[src/rtl/mux_rr_arbiter.sv]
// Round-robin arbiter for an 8:1 W-bit select datapath with a registered, valid/ready output.
// Optional grant abandonment on downstream stall: define MUXARB_TIMEOUT_EN.
module mux_rr_arbiter #(
    parameter int W       = 4,
    parameter int TIMEOUT = 15
) (
    input  logic           CLK,
    input  logic           RST,
    input  logic [7:0]     REQ,
    input  logic [8*W-1:0] DIN,
    input  logic           RDY,
    output logic           VLD,
    output logic [7:0]     GNT,
    output logic [2:0]     SEL,
    output logic [W-1:0]   O
`ifdef MUXARB_TIMEOUT_EN
    ,
    output logic           TOUT
`endif
);

    if (TIMEOUT < 2 || TIMEOUT > 255) begin : g_bad_timeout
        $error("mux_rr_arbiter: TIMEOUT must be in 2..255");
    end

    typedef enum logic {
        IDLE = 1'b0,
        BUSY = 1'b1
    } state_t;

    state_t     state;
    logic [2:0] ptr;
    logic       any_req;
    logic [2:0] win;
    logic [2:0] idx;
    logic       release_grant;
    logic       timeout_hit;

`ifdef MUXARB_TIMEOUT_EN
    logic [7:0] stall_cnt;
    assign timeout_hit = (state == BUSY) && !RDY && (stall_cnt == 8'(TIMEOUT - 1));
`else
    assign timeout_hit = 1'b0;
`endif

    // Search REQ starting at ptr; the 3-bit sum wraps modulo 8 on its own.
    always_comb begin
        any_req = 1'b0;
        win     = '0;
        idx     = '0;
        for (int unsigned k = 0; k < 8; k++) begin
            idx = ptr + 3'(k);
            if (!any_req && REQ[idx]) begin
                any_req = 1'b1;
                win     = idx;
            end
        end
    end

    // Idle, handshake and abandonment all re-arbitrate identically.
    assign release_grant = (state == IDLE) || RDY || timeout_hit;

    always_ff @(posedge CLK) begin
        if (RST) begin
            state <= IDLE;
            VLD   <= 1'b0;
            GNT   <= '0;
            SEL   <= '0;
            O     <= '0;
            ptr   <= '0;
`ifdef MUXARB_TIMEOUT_EN
            stall_cnt <= '0;
            TOUT      <= 1'b0;
`endif
        end else begin
`ifdef MUXARB_TIMEOUT_EN
            TOUT <= timeout_hit;
`endif
            if (release_grant) begin
                if (any_req) begin
                    state <= BUSY;
                    VLD   <= 1'b1;
                    GNT   <= 8'b1 << win;
                    SEL   <= win;
                    O     <= DIN[win*W +: W];
                    ptr   <= win + 3'd1;
`ifdef MUXARB_TIMEOUT_EN
                    stall_cnt <= '0;
`endif
                end else begin
                    state <= IDLE;
                    VLD   <= 1'b0;
                    GNT   <= '0;
                end
            end
`ifdef MUXARB_TIMEOUT_EN
            else begin
                stall_cnt <= stall_cnt + 8'd1;
            end
`endif
        end
    end

endmodule

[config.mk]
export PLATFORM = ihp-sg13g2
export DESIGN_NAME = mux_rr_arbiter
export DESIGN_NICKNAME = d
export VERILOG_FILES = /design/src/rtl/mux_rr_arbiter.sv
export SDC_FILE = /design/constraint.sdc
export NUM_CORES = 1
export LEC_CHECK = 0
export ABC_AREA = 0
export BUFFER_PORTS_ARGS = -buffer_cell sg13g2_buf_2
export CAP_MARGIN = 20
export CORE_UTILIZATION = 50
export CTS_CLUSTER_DIAMETER = 200
export DETAILED_ROUTE_END_ITERATION = 16
export PLACE_DENSITY_LB_ADDON = 0.1
export SKIP_LAST_GASP = 1
export SYNTH_ARGS = -nofsm -noshare
export SYNTH_HDL_FRONTEND = slang
export SYNTH_SLANG_ARGS = --single-unit
[constraint.sdc]
create_clock -name CLK -period 2.6 [get_ports CLK]
set_clock_uncertainty 0.05 [all_clocks]
set_input_delay 0.26 -clock CLK [delete_from_list [all_inputs] [get_ports CLK]]
set_output_delay 0.26 -clock CLK [all_outputs]
set_load 0.1 [all_outputs]
[ihp-sg13g2_excerpts/config.mk]
# Some lines of ihp-sg13g2/config.mk
# A value set with ?= is a default, which the design's own settings replace.
export DONT_USE_CELLS += \
sg13g2_lgcp_1 \
sg13g2_sighold \
sg13g2_slgcp_1 \
sg13g2_dfrbp_2
export IO_PLACER_V ?= Metal2
export IO_PLACER_H ?= Metal3
export MIN_ROUTING_LAYER    ?= Metal2
export MAX_ROUTING_LAYER    ?= Metal5
[ihp-sg13g2_excerpts/tech.lef]
# Some lines of ihp-sg13g2/lef/sg13g2_tech.lef
LAYER Metal1
  TYPE ROUTING ;
  DIRECTION HORIZONTAL ;
  PITCH 0.42 ;
  WIDTH 0.16 ;
END Metal1
LAYER Metal2
  TYPE ROUTING ;
  DIRECTION VERTICAL ;
  PITCH 0.48 ;
  WIDTH 0.20 ;
END Metal2
LAYER Metal3
  TYPE ROUTING ;
  DIRECTION HORIZONTAL ;
  PITCH 0.42 ;
  WIDTH 0.20 ;
END Metal3
LAYER Metal4
  TYPE ROUTING ;
  DIRECTION VERTICAL ;
  PITCH 0.48 ;
  WIDTH 0.20 ;
END Metal4
LAYER Metal5
  TYPE ROUTING ;
  DIRECTION HORIZONTAL ;
  PITCH 0.42 ;
  WIDTH 0.20 ;
END Metal5
# Some lines of ihp-sg13g2/lef/sg13g2_stdcell.lef
SITE CoreSite
  CLASS CORE ;
  SIZE 0.48 BY 3.78 ;
END CoreSite
[ihp-sg13g2_excerpts/setRC.tcl]
# Some lines of ihp-sg13g2/setRC.tcl
# kohm/um and pF/um, for estimates until the routed wires are extracted.
set_layer_rc -layer Metal2 -resistance 2.53519E-03 -capacitance 1.69121E-04
set_layer_rc -layer Metal3 -resistance 1.54329E-03 -capacitance 1.82832E-04
set_layer_rc -layer Metal4 -resistance 6.31424E-04 -capacitance 1.66454E-04
set_layer_rc -layer Metal5 -resistance 6.84051E-04 -capacitance 8.57431E-05
set_wire_rc -signal -resistance 2.07259E-03 -capacitance 1.73072E-04
set_wire_rc -clock -resistance 2.48603E-03 -capacitance 1.44812E-04
[ihp-sg13g2_excerpts/cells.lib]
/* Excerpt of the cell library that the flow read, with its values unchanged. Cells: for some kinds
   of gate, the type with the most total area after synthesis of run 1. Some cells of the worst
   setup path after synthesis of run 1 are included. Delay tables are given for some arcs of that
   path. Of an arc's conditions, only those that set its delay on the path are kept. Further tables
   are examples, with their first few index points only. Other cells, attributes and tables are
   omitted. */
/* ihp-sg13g2/lib/sg13g2_stdcell_typ_1p20V_25C.lib */
library (sg13g2_stdcell_typ_1p20V_25C) {
  delay_model : table_lookup;
  capacitive_load_unit (1,pf);
  leakage_power_unit : "1pW";
  time_unit : "1ns";
  voltage_unit : "1V";
  input_threshold_pct_fall : 50;
  input_threshold_pct_rise : 50;
  nom_temperature : 25;
  nom_voltage : 1.2;
  output_threshold_pct_fall : 50;
  output_threshold_pct_rise : 50;
  slew_lower_threshold_pct_fall : 20;
  slew_lower_threshold_pct_rise : 20;
  slew_upper_threshold_pct_fall : 80;
  slew_upper_threshold_pct_rise : 80;
  operating_conditions (sg13g2_stdcell_typ_1p20V_25C) {
    process : 1;
    temperature : 25;
    voltage : 1.2;
  }
  power_lut_template (POWER_7x7ds1) {
    variable_1 : input_transition_time;
    variable_2 : total_output_net_capacitance;
  }
  lu_table_template (TIMING_DELAY_7x7ds1) {
    variable_1 : input_net_transition;
    variable_2 : total_output_net_capacitance;
  }
  power_lut_template (passive_POWER_7x1ds1) {
    variable_1 : input_transition_time;
  }
  cell (sg13g2_buf_8) {
    area : 23.5872;
    cell_leakage_power : 692.69;
    pin (X) {
      direction : "output";
      function : "A";
    }
    pin (A) {
      direction : "input";
      capacitance : 0.00856578;
      rise_capacitance : 0.00870885;
      fall_capacitance : 0.00842272;
    }
  }
  cell (sg13g2_dfrbpq_1) {
    area : 48.9888;
    cell_leakage_power : 510.516;
    pin (Q) {
      direction : "output";
      function : "IQ";
    }
    pin (CLK) {
      direction : "input";
      capacitance : 0.00276968;
      rise_capacitance : 0.00296935;
      fall_capacitance : 0.00253673;
      internal_power () {
        rise_power (passive_POWER_7x1ds1) {
          index_1 ("0.0186, 0.0966, 0.174");
          values ( \
            "0.0110468, 0.0106605, 0.0106869" \
          );
        }
      }
    }
    pin (D) {
      direction : "input";
      capacitance : 0.00141962;
      rise_capacitance : 0.00140953;
      fall_capacitance : 0.00142972;
    }
    pin (RESET_B) {
      direction : "input";
      capacitance : 0.00508666;
      rise_capacitance : 0.00509659;
      fall_capacitance : 0.00507838;
    }
    ff (IQ,IQN) {
      clear : "RESET_B'";
      clocked_on : "CLK";
      next_state : "D";
    }
  }
  cell (sg13g2_mux2_2) {
    area : 19.9584;
    pin (X) {
      direction : "output";
      function : "(!S*A0)+(S*A1)";
      timing () {
        related_pin : "S";
        timing_sense : negative_unate;
        timing_type : combinational;
        when : "(A0 * !A1)";
        cell_fall (TIMING_DELAY_7x7ds1) {
          index_1 ("0.0186, 0.0966, 0.174, 0.3294, 0.6408, 1.263, 2.5074");
          index_2 ("0.001, 0.0468, 0.078, 0.1296, 0.216, 0.36, 0.6");
          values ( \
            "0.15996, 0.238554, 0.27659, 0.335951, 0.43254, 0.592519, 0.858846", \
            "0.193317, 0.272163, 0.310003, 0.369416, 0.466192, 0.626262, 0.892759", \
            "0.214624, 0.293276, 0.331283, 0.390525, 0.48729, 0.647503, 0.913652", \
            "0.245266, 0.323874, 0.36169, 0.42102, 0.517797, 0.677954, 0.944068", \
            "0.28999, 0.36845, 0.406695, 0.465923, 0.56268, 0.722743, 0.98889", \
            "0.352524, 0.431608, 0.469421, 0.528779, 0.62552, 0.785975, 1.05203", \
            "0.437078, 0.517357, 0.555379, 0.61486, 0.71183, 0.872073, 1.13843" \
          );
        }
      }
    }
    pin (A0) {
      direction : "input";
      capacitance : 0.00277208;
      rise_capacitance : 0.00281155;
      fall_capacitance : 0.0027326;
    }
    pin (A1) {
      direction : "input";
      capacitance : 0.00287527;
      rise_capacitance : 0.00291488;
      fall_capacitance : 0.00283566;
    }
    pin (S) {
      direction : "input";
      capacitance : 0.00504218;
      rise_capacitance : 0.0050886;
      fall_capacitance : 0.00499575;
    }
  }
  cell (sg13g2_mux4_1) {
    area : 38.1024;
    cell_leakage_power : 464.975;
    pin (X) {
      direction : "output";
      function : "(A0*(!S0*!S1))+(A1*(S0*!S1))+(A2*(!S0*S1))+(A3*(S0*S1))";
      internal_power () {
        related_pin : "S1";
        rise_power (POWER_7x7ds1) {
          index_1 ("0.0186, 0.0966");
          index_2 ("0.001, 0.0234");
          values ( \
            "0.00743647, 0.00773567", \
            "0.00772987, 0.00809227" \
          );
        }
      }
    }
    pin (A0) {
      direction : "input";
      capacitance : 0.0027824;
      rise_capacitance : 0.00282588;
      fall_capacitance : 0.00273892;
    }
    pin (A1) {
      direction : "input";
      capacitance : 0.00275974;
      rise_capacitance : 0.00280055;
      fall_capacitance : 0.00271894;
    }
    pin (A2) {
      direction : "input";
      capacitance : 0.00278105;
      rise_capacitance : 0.0028228;
      fall_capacitance : 0.0027393;
    }
    pin (A3) {
      direction : "input";
      capacitance : 0.00284281;
      rise_capacitance : 0.00288339;
      fall_capacitance : 0.00280222;
    }
    pin (S0) {
      direction : "input";
      capacitance : 0.00824878;
      rise_capacitance : 0.00983066;
      fall_capacitance : 0.0066669;
    }
    pin (S1) {
      direction : "input";
      capacitance : 0.00501805;
      rise_capacitance : 0.0050733;
      fall_capacitance : 0.0049628;
    }
  }
  cell (sg13g2_nor2_1) {
    area : 7.2576;
    cell_leakage_power : 82.9235;
    pin (Y) {
      direction : "output";
      function : "!(A+B)";
    }
    pin (A) {
      direction : "input";
      capacitance : 0.00304068;
      rise_capacitance : 0.00301218;
      fall_capacitance : 0.00306918;
    }
    pin (B) {
      direction : "input";
      capacitance : 0.00291906;
      rise_capacitance : 0.00299277;
      fall_capacitance : 0.00284534;
    }
  }
  cell (sg13g2_o21ai_1) {
    area : 9.072;
    cell_leakage_power : 126.64;
    pin (Y) {
      direction : "output";
      function : "!((A1+A2)*B1)";
      timing () {
        related_pin : "A2";
        timing_sense : negative_unate;
        timing_type : combinational;
        cell_fall (TIMING_DELAY_7x7ds1) {
          index_1 ("0.0186, 0.0966, 0.174, 0.3294, 0.6408, 1.263, 2.5074");
          index_2 ("0.001, 0.0234, 0.039, 0.0648, 0.108, 0.18, 0.3");
          values ( \
            "0.0393224, 0.133673, 0.19786, 0.304057, 0.481726, 0.777599, 1.27088", \
            "0.0625656, 0.168741, 0.233757, 0.340186, 0.518086, 0.81456, 1.30742", \
            "0.0752713, 0.197652, 0.26575, 0.373535, 0.551716, 0.848064, 1.34173", \
            "0.0903018, 0.244209, 0.320506, 0.435625, 0.617644, 0.914489, 1.40805", \
            "0.105905, 0.314431, 0.408094, 0.540585, 0.739224, 1.04678, 1.54334", \
            "0.119384, 0.412472, 0.536391, 0.703169, 0.938571, 1.28172, 1.80436", \
            "0.127418, 0.532428, 0.707497, 0.935265, 1.23622, 1.65535, 2.25106" \
          );
        }
      }
    }
    pin (A1) {
      direction : "input";
      capacitance : 0.00337155;
      rise_capacitance : 0.00346418;
      fall_capacitance : 0.00327892;
    }
    pin (A2) {
      direction : "input";
      capacitance : 0.0033406;
      rise_capacitance : 0.00352754;
      fall_capacitance : 0.00315366;
    }
    pin (B1) {
      direction : "input";
      capacitance : 0.00320963;
      rise_capacitance : 0.00329962;
      fall_capacitance : 0.00311964;
    }
  }
}
* The excerpt's cells in the synthesized netlist of run 1
** Instances and area
- dfrbpq_1 :: number 19, total area 930.8 um^2
- mux4_1 :: number 14, total area 533.4 um^2
- mux2_2 :: number 12, total area 239.5 um^2
- nor2_1 :: number 28, total area 203.2 um^2
- o21ai_1 :: number 22, total area 199.6 um^2
- buf_8 :: number 8, total area 188.7 um^2
- types not in the excerpt (31) :: number 115, total area 1193.6 um^2
- total :: number 218, total area 3488.8 um^2

* Worst setup path after synthesis of run 1, arc by arc
No wires, ideal clock.
** Launch
- Path type :: register to register
- Launch clock arrival :: 0.0000 ns
** Arc by arc
- dfrbpq_1 :: timing arc CLK to Q, edges rise to rise, input slew 0.0000 ns, output load 0.0326 pF, arc delay 0.2380 ns, arrival at the output 0.2380 ns
- buf_16 :: timing arc A to X, edges rise to rise, input slew 0.1400 ns, output load 0.0525 pF, arc delay 0.1178 ns, arrival at the output 0.3558 ns
- mux2_2 :: timing arc S to X, edges rise to fall, input slew 0.0324 ns, output load 0.0083 pF, arc delay 0.1784 ns, arrival at the output 0.5342 ns
- mux4_1 :: timing arc A1 to X, edges fall to fall, input slew 0.0442 ns, output load 0.0081 pF, arc delay 0.1970 ns, arrival at the output 0.7312 ns
- or2_2 :: timing arc B to X, edges fall to fall, input slew 0.0541 ns, output load 0.0119 pF, arc delay 0.1485 ns, arrival at the output 0.8798 ns
- nor4_2 :: timing arc B to Y, edges fall to rise, input slew 0.0465 ns, output load 0.0035 pF, arc delay 0.1307 ns, arrival at the output 1.0104 ns
- o21ai_1 :: timing arc A2 to Y, edges rise to fall, input slew 0.0945 ns, output load 0.0087 pF, arc delay 0.0985 ns, arrival at the output 1.1090 ns
- nand4_1 :: timing arc C to Y, edges fall to rise, input slew 0.0790 ns, output load 0.0056 pF, arc delay 0.0730 ns, arrival at the output 1.1819 ns
- and4_1 :: timing arc B to X, edges rise to rise, input slew 0.0571 ns, output load 0.0087 pF, arc delay 0.1708 ns, arrival at the output 1.3527 ns
- buf_8 :: timing arc A to X, edges rise to rise, input slew 0.0608 ns, output load 0.0307 pF, arc delay 0.0881 ns, arrival at the output 1.4408 ns
- mux4_1 :: timing arc S0 to X, edges rise to fall, input slew 0.0305 ns, output load 0.0028 pF, arc delay 0.2075 ns, arrival at the output 1.6482 ns
- nor3_1 :: timing arc C to Y, edges fall to rise, input slew 0.0380 ns, output load 0.0057 pF, arc delay 0.1040 ns, arrival at the output 1.7522 ns
- nor3_2 :: timing arc C to Y, edges rise to fall, input slew 0.1137 ns, output load 0.0014 pF, arc delay 0.0466 ns, arrival at the output 1.7988 ns
** At the end point
- Arrival time :: 1.7988 ns
- Data required time :: 2.4257 ns
- Setup slack :: 0.6269 ns

==> metrics.md, run 1 <==
| Metric | Value |
|---|---|
| CTS tree | `done` |
| RSZ-0062 raised after global routing | `no` |
| YS warnings | `1` |
| Seq/Total Area, Yosys | `26.7%` |
| WL/cell | `25.7 um` |
| Via count | `1860` |
| Req. time, crit path | `2.62 ns` |
| Worst Path Max Fanout | `8` |
| Hold Crit Class | `reg -> reg` |
| H-tree depth reported by CTS | `2` |
| Final Hold Vio Count | `0` |
| Final min period | `2.32 ns` |
| Clock Pin Slew Worst Setup and Hold Paths | `0.04 ns` |
| Mapped Cells | `218` |
| Max-fanout violation count | `0` |
| Reg-to-Reg Start | `ptr[1]` |
| Die ar. | `0.0141 sq mm` |
| Post-route ant nets | `0` |
| CP Launch Point | `ptr[1]` |
| #FFs+latches synth | `19` |
| Design area | `0.00408 sq mm` |
| Vias per Instance | `6.08` |
| Max VDD drop | `6090 uV` |
| Number of diodes | `0` |
| Hold path start | `O[2]` |
| Area Overhead vs Synth | `17.1%` |
| Final period utilization | `89.2%` |
| TritonRoute pass-1 iters | `4` |
| CTS Root Cell | `buf_4` |
| Ranking of synthesized cells by area | `dfrbpq_1, mux4_1, mux2_2, nor2_1, o21ai_1` |
| Tot GR Track Use | `7.86%` |
| Initial core utilization | `52.9%` |
| Outcome | `complete, no violations` |
| TNS Setup | `0 ns` |
| Vias in the first global route | `1945` |
| Die width | `119 um` |
| F_max | `431 MHz` |
| # Taps | `0` |
| Die height | `119 um` |
| Post-CTS resize count | `0` |
| Final setup fails | `0` |
| FF-to-FF setup slack | `0.28 ns` |
| Final nets | `350` |
| Core footprint | `0.00659 sq mm` |
| Initial antenna violation count | `0` |
| Max-cap viol count | `0` |
| Post-synthesis cell type count | `37` |
| Arr. time, crit path | `2.34 ns` |
| Ys flop type | `dfrbpq_1` |
| Global-route wire length before repair | `12.6 mm` |
| Setup bufs post-CTS | `0` |
| Initial drt markers | `101` |
| Syn avg cell area | `16.0 sq um` |
| Worst relative slew slack | `89.1%` |
| Clk Latency, worst-skew pair | `0.19 ns` |
| Syn Std Cell Area | `0.00349 sq mm` |
| Hpwl dp | `6.51 mm` |
| Total gr overflow | `0` |
| CP Capture Type | `flip-flop` |
| Cts bufs inserted | `5` |
| Hold depth | `2` |
| Final wirelength | `7.87 mm` |
| Post-synth top area cell | `dfrbpq_1` |
| IO Port Bufs | `58` |
| Std cell rows | `21` |
| Final GP Congestion | `0.476` |
| Share of layout cells above drive strength 1 | `28.8%` |
| Tightest Pin Transition | `0.273 ns` |
| P_leak | `176 nW` |
| Crit path kind | `reg -> reg` |
| Pwr per Cell Area | `566 mW/mm^2` |
| Hold-fix buffers, CTS | `0` |
| Design Power | `2.31 mW` |
| Largest net degree at the start of global routing | `9` |
| Fin. max-slew vios | `0` |
| # DRC | `0` |
| Clk sinks | `19` |
| # IOs | `59` |
| Layout fillers | `367` |
| R2R depth | `11` |
| Placed Area | `0.00401 sq mm` |
| Post-synth top area share | `26.7%` |
| Clock tree buffer depth | `2` |
| Startpoint Class | `flip-flop` |
==> cell usage after synthesis (all sizes together) (3+ instances only) <==
library cell,instances
nor4,3
nor3,11
dfrbpq,19
nand4,9
a21oi,20
nor2b,3
o21ai,22
mux4,14
nand3,6
a21o,4
nor2,29
a22oi,7
inv,7
buf,15
and2,4
mux2,16
nand2,17
==> power by group <==
group	internal [mW]	switching, mW	total, mW
Sequential	0.540	0.0484	0.589
Clock	0.0719	0.0694	0.141
Combinational	0.679	0.903	1.58
Total	1.29	1.02	2.31
==> registers in the layout, indices dropped and copies added (netlist names) <==
| signal | cells |
|---|---|
| GNT | 8 |
| SEL | 3 |
| O | 4 |
| state | 1 |
| ptr | 3 |
==> cell usage in the layout (no fill, tap or decap), types with 3 or more instances in the layout <==
master,instances
nor2_1,28
nor3_1,10
dfrbpq_1,19
inv_1,6
a22oi_1,7
nand2_1,16
a21oi_1,19
nor2b_1,3
mux4_1,14
o21ai_1,22
a21o_1,4
buf_4,5
buf_2,59
mux2_1,4
tiehi,19
nand3_1,6
nand4_1,9
mux2_2,12
and2_1,4
buf_1,20
==> path summary, 6_finish.rpt <==
| check | endpoint |
|---|---|
| worst min-delay path | O[2] |
| worst max-delay path | O[3] |
| worst max register to register | O[3] |
| worst min register to register | O[2] |
==> metal layers <==
layer	wire [um]	track usage [%]
Metal5	0	0
Metal4	184	0
Metal3	3110	11.6
Metal2	4570	21.1
==> cells by family (layout without fill, tap and decap cells) <==
logic type	Yosys count	count (layout)	synth area share, %
simple gates	91	91	23.7
compound gates	53	53	14.7
mux	30	30	24.2
buf+inv	22	92	9.62
flops	19	19	26.7
xor+xnor	2	2	0.832
other cells	1	19	0.208
==> critical path, stage by stage (launching register included) <==
cell and delay (ns):
dfrbpq_1 0.27, buf_2 0.18, mux2_2 0.23, mux4_1 0.21, or2_2 0.16, nor4_2 0.13
o21ai_1 0.12, nand4_1 0.09, and4_1 0.30, mux4_1 0.29, nor3_1 0.12, nor3_2 0.05
==> through the flow <==
stage / worst slack [ns] / instances / utilization (%) / hold slack, ns
global route: 0.118 / 306 / 62.0 / 0.270
global placement: 0.348 / 300 / 60.8 / 0.233
CTS: 0.296 / 306 / 62.0 / 0.248
floorplan: 0.627 / 236 / - / 0.339
detailed placement: 0.300 / 300 / 60.8 / 0.235
finish: 0.282 / 306 / 62.0 / 0.242
==> cell type report <==
class,count,area [sq um],share of cell area (%)
Sequential cell,19,931,22.8
Tie cell,19,138,3.38
Clock inverter,1,5.44,0.133
Multi-Input combinational cell,176,2220,54.2
Timing Repair Buffer,79,680,16.7
Inverter,7,41.7,1.02
Clock buffer,5,72.6,1.78
No activity file was read; power rests on OpenSTA's default activity.
==> run 2: changes to the inputs <==
==> constraint.sdc (replaced) <==
create_clock -name CLK -period 2.6 [get_ports CLK]
set_clock_uncertainty 0.05 [all_clocks]
set_input_delay 0.52 -clock CLK [delete_from_list [all_inputs] [get_ports CLK]]
set_output_delay 0.52 -clock CLK [all_outputs]
set_load 0.1 [all_outputs]
==> run 2 against run 1 <==
Hold slack better by 0.0017 ns. Flip-flop and latch count stayed put. Global-route usage is 0.081 points higher. First-iteration DRC count is 6.9% higher. Via count is 2.3% higher. Critical path depth stayed put. Clock power hardly changed. Cell area is 0.22% lower. Core utilization is 0.14 points lower. Maximum frequency is 1.8% lower.
==> metrics.md, run 2 (synthesis results as in run 1) <==
| Metric | Value |
|---|---|
| Cts bufs inserted | `5 (unchanged)` |
| WL Metal3 | `3.35 mm (+7.7%)` |
| Internal | `1.29 mW (-0.20%)` |
| Via count | `1902 (+2.3%)` |
| Layout Utilization | `61.8% (-0.14 points)` |
| CTS Root Cell | `buf_4` |
| P_leak | `178 nW (+1.0%)` |
| Final nets | `349 (-0.29%)` |
| Final min period | `2.36 ns (+0.0432 ns)` |
| Die ar. | `0.0141 sq mm (unchanged)` |
| Max VDD drop | `4690 uV (-23%)` |
| Area Overhead vs Synth | `16.8%` |
| Final Hold Vio Count | `0 (unchanged)` |
| Std cell rows | `21 (unchanged)` |
| Crit path kind | `reg -> reg` |
| Post-Place Setup Slack | `0.144 ns (-0.156 ns)` |
| Clk sinks | `19 (unchanged)` |
| Hold-fix buffers, CTS | `0 (unchanged)` |
| Clock Pin Slew Worst Setup and Hold Paths | `0.04 ns (about the same)` |
| F_max | `423 MHz (-1.8%)` |
| Post-CTS resize count | `0 (unchanged)` |
| IO Port Bufs | `58 (unchanged)` |
| Metal4 routed WL | `270 um (+47%)` |
| Tot GR Track Use | `7.95% (+0.081 points)` |
| Switching Share | `44.6% (+0.42 points)` |
| Arr. time, crit path | `2.38 ns (+0.04 ns)` |
| Worst Path Max Fanout | `7 (-1)` |
| CP max-delay cell | `and4_1` |
| Pwr per Cell Area | `571 mW/mm^2 (+0.78%)` |
| Hpwl dp | `6.51 mm (about the same)` |
| Clk Latency, worst-skew pair | `0.19 ns (about the same)` |
| Startpoint Class | `flip-flop` |
| CTS tree | `done` |
| Final setup fails | `0 (unchanged)` |
| Die height | `119 um (unchanged)` |
| TritonRoute pass-1 iters | `4 (unchanged)` |
| Die width | `119 um (unchanged)` |
| # DRC | `0 (unchanged)` |
| Layout fillers | `363 (-1.1%)` |
| Fin. max-slew vios | `0 (unchanged)` |
| Initial core utilization | `52.9% (unchanged)` |
| Tightest Pin Transition | `0.252 ns (-0.0216 ns)` |
| Combinational share of power | `68.6% (+0.2 points)` |
| RSZ-0062 raised after global routing | `no` |
| FF-to-FF setup slack | `0.24 ns (-0.04 ns)` |
| Commonest non-fill, non-tap cell in the layout | `buf_2` |
| Vias in the first global route | `1947 (+0.10%)` |
| Most numerous cell on the critical path | `mux4_1` |
| Req. time, crit path | `2.62 ns (about the same)` |
| Metal2 Wirelength | `4.25 mm (-7.0%)` |
| Regs by FF count | `GNT x8, O x4` |
| Outcome | `complete, no violations` |
| Final GP Congestion | `0.474 (-0.42%)` |
| Final wirelength | `7.88 mm (about the same)` |
| Most frequent cells in the layout | `buf_2, nor2_1, o21ai_1` |
| H-tree depth reported by CTS | `2 (unchanged)` |
| Worst relative slew slack | `90.0% (+0.86 points)` |
| Largest net degree at the start of global routing | `9 (unchanged)` |
| # Taps | `0 (unchanged)` |
| Max-cap viol count | `0 (unchanged)` |
| Number of diodes | `0 (unchanged)` |
| Clk pwr share | `6.1% (about the same)` |
| Share of layout cells above drive strength 1 | `28.5% (-0.23 points)` |
| Initial drt markers | `108 (+6.9%)` |
| Sequential power share | `25.3% (-0.2 points)` |
| Final period utilization | `90.8% (+1.7 points)` |
| Slowest Stage Delay on Critical Path | `0.32 ns (+0.02 ns)` |
| Clock tree buffer depth | `2 (unchanged)` |
| Worst setup margin | `0.238 ns (-0.0431 ns)` |
| # IOs | `59 (unchanged)` |
| Worst path cell trace | `buf_1, mux2_2, mux4_1, or2_2, nor4_2, o21ai_1, nand4_1, and4_1, mux4_1, nor3_1, nor3_2` |
| Initial antenna violation count | `0 (unchanged)` |
| Hold Crit Class | `reg -> reg` |
| TNS Setup | `0 ns (unchanged)` |
| Global-route wire length before repair | `12.6 mm (-0.23%)` |
| WL/cell | `25.8 um (+0.39%)` |
| Largest Register | `GNT` |
| Psw | `1.04 mW (+1.5%)` |
| Max-fanout violation count | `0 (unchanged)` |
| Post-route ant nets | `0 (unchanged)` |
| Max reg flops | `8 (unchanged)` |
| CP Capture Type | `flip-flop` |
| Core footprint | `0.00659 sq mm (unchanged)` |
| Vias per Instance | `6.24 (+2.6%)` |
| Setup bufs post-CTS | `0 (unchanged)` |
| Total gr overflow | `0 (unchanged)` |
==> run 2: changes by cell type in the layout (fill, tap and decap cells not counted) <==
cell	delta
buf_2	-1
==> run 2: path summary, 6_finish.rpt <==
check | cells after the start | to | startpoint
worst max register to register | 11 | O[3] | ptr[1]
worst max-delay path | 11 | O[3] | ptr[1]
worst min-delay path | 2 | O[0] | O[0]
worst min register to register | 2 | O[0] | O[0]
==> run 2: layout make-up <==
type	count	area [sq um]	area share, %
clock buffer	5	72.6	1.78
clock inverter	1	5.44	0.134
inverter	7	41.7	1.02
multi-input combinational	176	2220	54.4
sequential	19	931	22.8
tie	19	138	3.38
timing repair buffer	78	671	16.5
==> run 2: worst max-delay path, delay by kind of cell, from the launching register on <==
family / cells / cell delay (ns)
buf+inv: 1 / 0.19
simple gates: 6 / 0.87
flops: 1 / 0.27
compound gates: 1 / 0.12
mux: 3 / 0.75
==> run 2: stage by stage <==
step / instances / power (mW) / hold slack [ns] / cell area [sq um]
final: 305 / 2.33 / 0.244 / 4080
after global routing: 305 / 2.46 / 0.260 / 4080
after CTS: 305 / 2.32 / 0.248 / 4080
after detailed placement: 299 / 2.17 / 0.236 / 4000
after global placement: 299 / 2.16 / 0.232 / 4000
after floorplan: 236 / 2.03 / 0.339 / 3620
==> run 2: power groups by stage <==
stage | Sequential [mW] | Combinational [mW] | Clock, mW
2_1_floorplan | 0.857 | 1.18 | 0
3_3_place_gp | 0.593 | 1.57 | 0
3_5_place_dp | 0.594 | 1.58 | 0
4_1_cts | 0.589 | 1.58 | 0.147
5_1_grt | 0.597 | 1.71 | 0.159
6_report | 0.589 | 1.59 | 0.141
==> run 2: layer usage <==
layer / track usage [%] / vias to the layer above / share of wire, %
Metal1: - / 986 / -
Metal3: 12.1 / 60 / 43
Metal4: 0 / 0 / 3.4
Metal2: 20.7 / 856 / 54
Metal5: 0 / - / 0
==> run 3: changes to the inputs <==
--- a/config.mk
+++ b/config.mk
@@ -8,9 +8,10 @@
 export ABC_AREA = 0
 export BUFFER_PORTS_ARGS = -buffer_cell sg13g2_buf_2
 export CAP_MARGIN = 20
-export CORE_UTILIZATION = 50
+export CORE_UTILIZATION = 30
 export CTS_CLUSTER_DIAMETER = 200
 export DETAILED_ROUTE_END_ITERATION = 16
+export GPL_ROUTABILITY_DRIVEN = 0
 export PLACE_DENSITY_LB_ADDON = 0.1
 export SKIP_LAST_GASP = 1
 export SYNTH_ARGS = -nofsm -noshare
==> run 3 against run 2 <==
Clock-buffer cell count unchanged. Sequential power about the same. Largest cell class unchanged. Wire length increased by 4.7%. Critical path type unchanged. Cell count decreased by 0.33%. Critical path depth increased by 1. Global-route usage decreased by 2.5 points. Die area increased by 45%. Via count decreased by 4.0%. Critical endpoint is now ptr[2].
==> metrics.md, run 3 (synthesis results as in run 1) <==
| Metric | Value |
|---|---|
| Outcome | `complete, no violations` |
| # Taps | `0 (unchanged)` |
| Final min period | `2.34 ns (-0.0252 ns)` |
| Max reg flops | `8 (unchanged)` |
| # IOs | `59 (unchanged)` |
| Initial drt markers | `136 (+26%)` |
| Max-cap viol count | `0 (unchanged)` |
| Slowest Stage Delay on Critical Path | `0.29 ns (-0.03 ns)` |
| Global-route wire length before repair | `12.5 mm (-0.11%)` |
| Vias in the first global route | `1954 (+0.36%)` |
| Pwr per Cell Area | `569 mW/mm^2 (-0.29%)` |
| Die width | `143 um (+21%)` |
| Final nets | `348 (-0.29%)` |
| Worst relative slew slack | `89.4% (-0.57 points)` |
| Total gr overflow | `0 (unchanged)` |
| F_max | `428 MHz (+1.1%)` |
| Post-route ant nets | `0 (unchanged)` |
| RSZ-0062 raised after global routing | `no` |
| Placed Area | `0.00400 sq mm (about the same)` |
| Metal4 routed WL | `97 um (-64%)` |
| CP max-delay cell | `dfrbpq_1` |
| Design Power | `2.32 mW (-0.33%)` |
| Most frequent cells in the layout | `buf_2, nor2_1, o21ai_1` |
| Area Overhead vs Synth | `16.7% (about the same)` |
| Crit path kind | `reg -> reg` |
| WL Metal3 | `3.59 mm (+7.2%)` |
| Largest net degree at the start of global routing | `9 (unchanged)` |
| Hold Crit Class | `reg -> reg` |
| Tightest Pin Transition | `0.266 ns (+0.0143 ns)` |
| Design area | `0.00407 sq mm (about the same)` |
| Clk sinks | `19 (unchanged)` |
| Metal2 Wirelength | `4.55 mm (+7.0%)` |
| Initial antenna violation count | `0 (unchanged)` |
| Std cell rows | `28 (+33%)` |
| Worst setup margin | `0.264 ns (+0.0252 ns)` |
| CTS tree | `done` |
| CP Capture Type | `flip-flop` |
| Startpoint Class | `flip-flop` |
| WL/cell | `27.1 um (+5.0%)` |
| H-tree depth reported by CTS | `2 (unchanged)` |
| Tot GR Track Use | `5.47% (-2.5 points)` |
| Post-CTS resize count | `0 (unchanged)` |
| Req. time, crit path | `2.61 ns (about the same)` |
| Regs by FF count | `GNT x8, O x4` |
| Commonest non-fill, non-tap cell in the layout | `buf_2` |
| Via count | `1826 (-4.0%)` |
| Final wirelength | `8.24 mm (+4.7%)` |
| Final setup fails | `0 (unchanged)` |
| Max-fanout violation count | `0 (unchanged)` |
| Initial core utilization | `30.7% (-22 points)` |
| Largest Register | `GNT` |
| Worst path cell trace | `buf_2, mux2_2, mux4_1, or2_2, nor4_2, o21ai_1, nand3_1, and2_1, buf_1, nand3b_1, and3_1, nor3_1` |
| Die height | `143 um (+21%)` |
| CP delay by family, top | `simple AND/OR/NAND/NOR gates` |
| Fin. max-slew vios | `0 (unchanged)` |
| Final period utilization | `89.9% (-0.97 points)` |
| Number of diodes | `0 (unchanged)` |
| Worst Path Max Fanout | `8 (+1)` |
| Cts bufs inserted | `5 (unchanged)` |
| Clk Latency, worst-skew pair | `0.19 ns (about the same)` |
| Setup bufs post-CTS | `0 (unchanged)` |
| Final Hold Vio Count | `0 (unchanged)` |
| Hold-fix buffers, CTS | `0 (unchanged)` |
| Post-Place Setup Slack | `0.180 ns (+0.0354 ns)` |
| Die ar. | `0.0204 sq mm (+45%)` |
| Vias per Instance | `6.01 (-3.7%)` |
| Clock Pin Slew Worst Setup and Hold Paths | `0.04 ns (about the same)` |
| P_leak | `471 nW (+170%)` |
| Clock tree buffer depth | `2 (unchanged)` |
| Core footprint | `0.0114 sq mm (+73%)` |
| Layout fillers | `767 (+110%)` |
| IO Port Bufs | `58 (unchanged)` |
| CTS Root Cell | `buf_4` |
| TNS Setup | `0 ns (unchanged)` |
| Share of layout cells above drive strength 1 | `29.6% (+1.1 points)` |
| WP buf/inv | `2 (+1)` |
| Arr. time, crit path | `2.35 ns (-0.03 ns)` |
| Max VDD drop | `4900 uV (+4.4%)` |
| Hpwl dp | `6.73 mm (+3.3%)` |
| # DRC | `0 (unchanged)` |
| TritonRoute pass-1 iters | `4 (unchanged)` |
==> run 3: cell count changes in the layout (fill, tap and decap cells not counted), sizes merged <==
cell,delta
buf,-1
==> run 3: stage by stage <==
stage | util (%) | hold slack, ns | std cells
2_1_floorplan | - | 0.339 | 236
3_5_place_dp | 35.1 | 0.241 | 298
4_1_cts | 35.8 | 0.253 | 304
6_report | 35.8 | 0.252 | 304
3_3_place_gp | 35.1 | 0.242 | 298
5_1_grt | 35.8 | 0.268 | 304
==> run 3: area by class of cell <==
class / instances / area (sq um) / share of cell area, %
Clock buffer: 5 / 72.6 / 1.78
Clock inverter: 1 / 5.44 / 0.134
Inverter: 7 / 41.7 / 1.02
Multi-Input combinational cell: 176 / 2220 / 54.4
Sequential cell: 19 / 931 / 22.9
Tie cell: 19 / 138 / 3.39
Timing Repair Buffer: 77 / 670 / 16.4
==> run 3: report_power, final <==
group	internal [mW]	switching, mW
clock	0.0718	0.0686
sequential	0.541	0.0470
combinational	0.678	0.911
==> run 3: tightest hold or removal path, cell delays in order (launching register included) <==
cell      delay (ns)
dfrbpq_1        0.18
nand2_1         0.03
a21oi_1         0.05
==> run 3: metal layers <==
layer | vias to the layer above | GRT usage [%] | part of all wire [%]
Metal5 | - | 0 | 0
Metal4 | 0 | 0 | 1.2
Metal2 | 818 | 13.8 | 55
Metal1 | 989 | - | -
Metal3 | 19 | 8.63 | 44
==> run 3: path summary, 6_finish.rpt <==
| kind | start | end | slack, ns | cells after the start |
|---|---|---|---|---|
| setup reg to reg | ptr[1] | ptr[2] | 0.26 | 12 |
| hold reg to reg | GNT[7] | GNT[7] | 0.25 | 2 |
| hold / removal | GNT[7] | GNT[7] | 0.25 | 2 |
| setup / recovery | ptr[1] | ptr[2] | 0.26 | 12 |
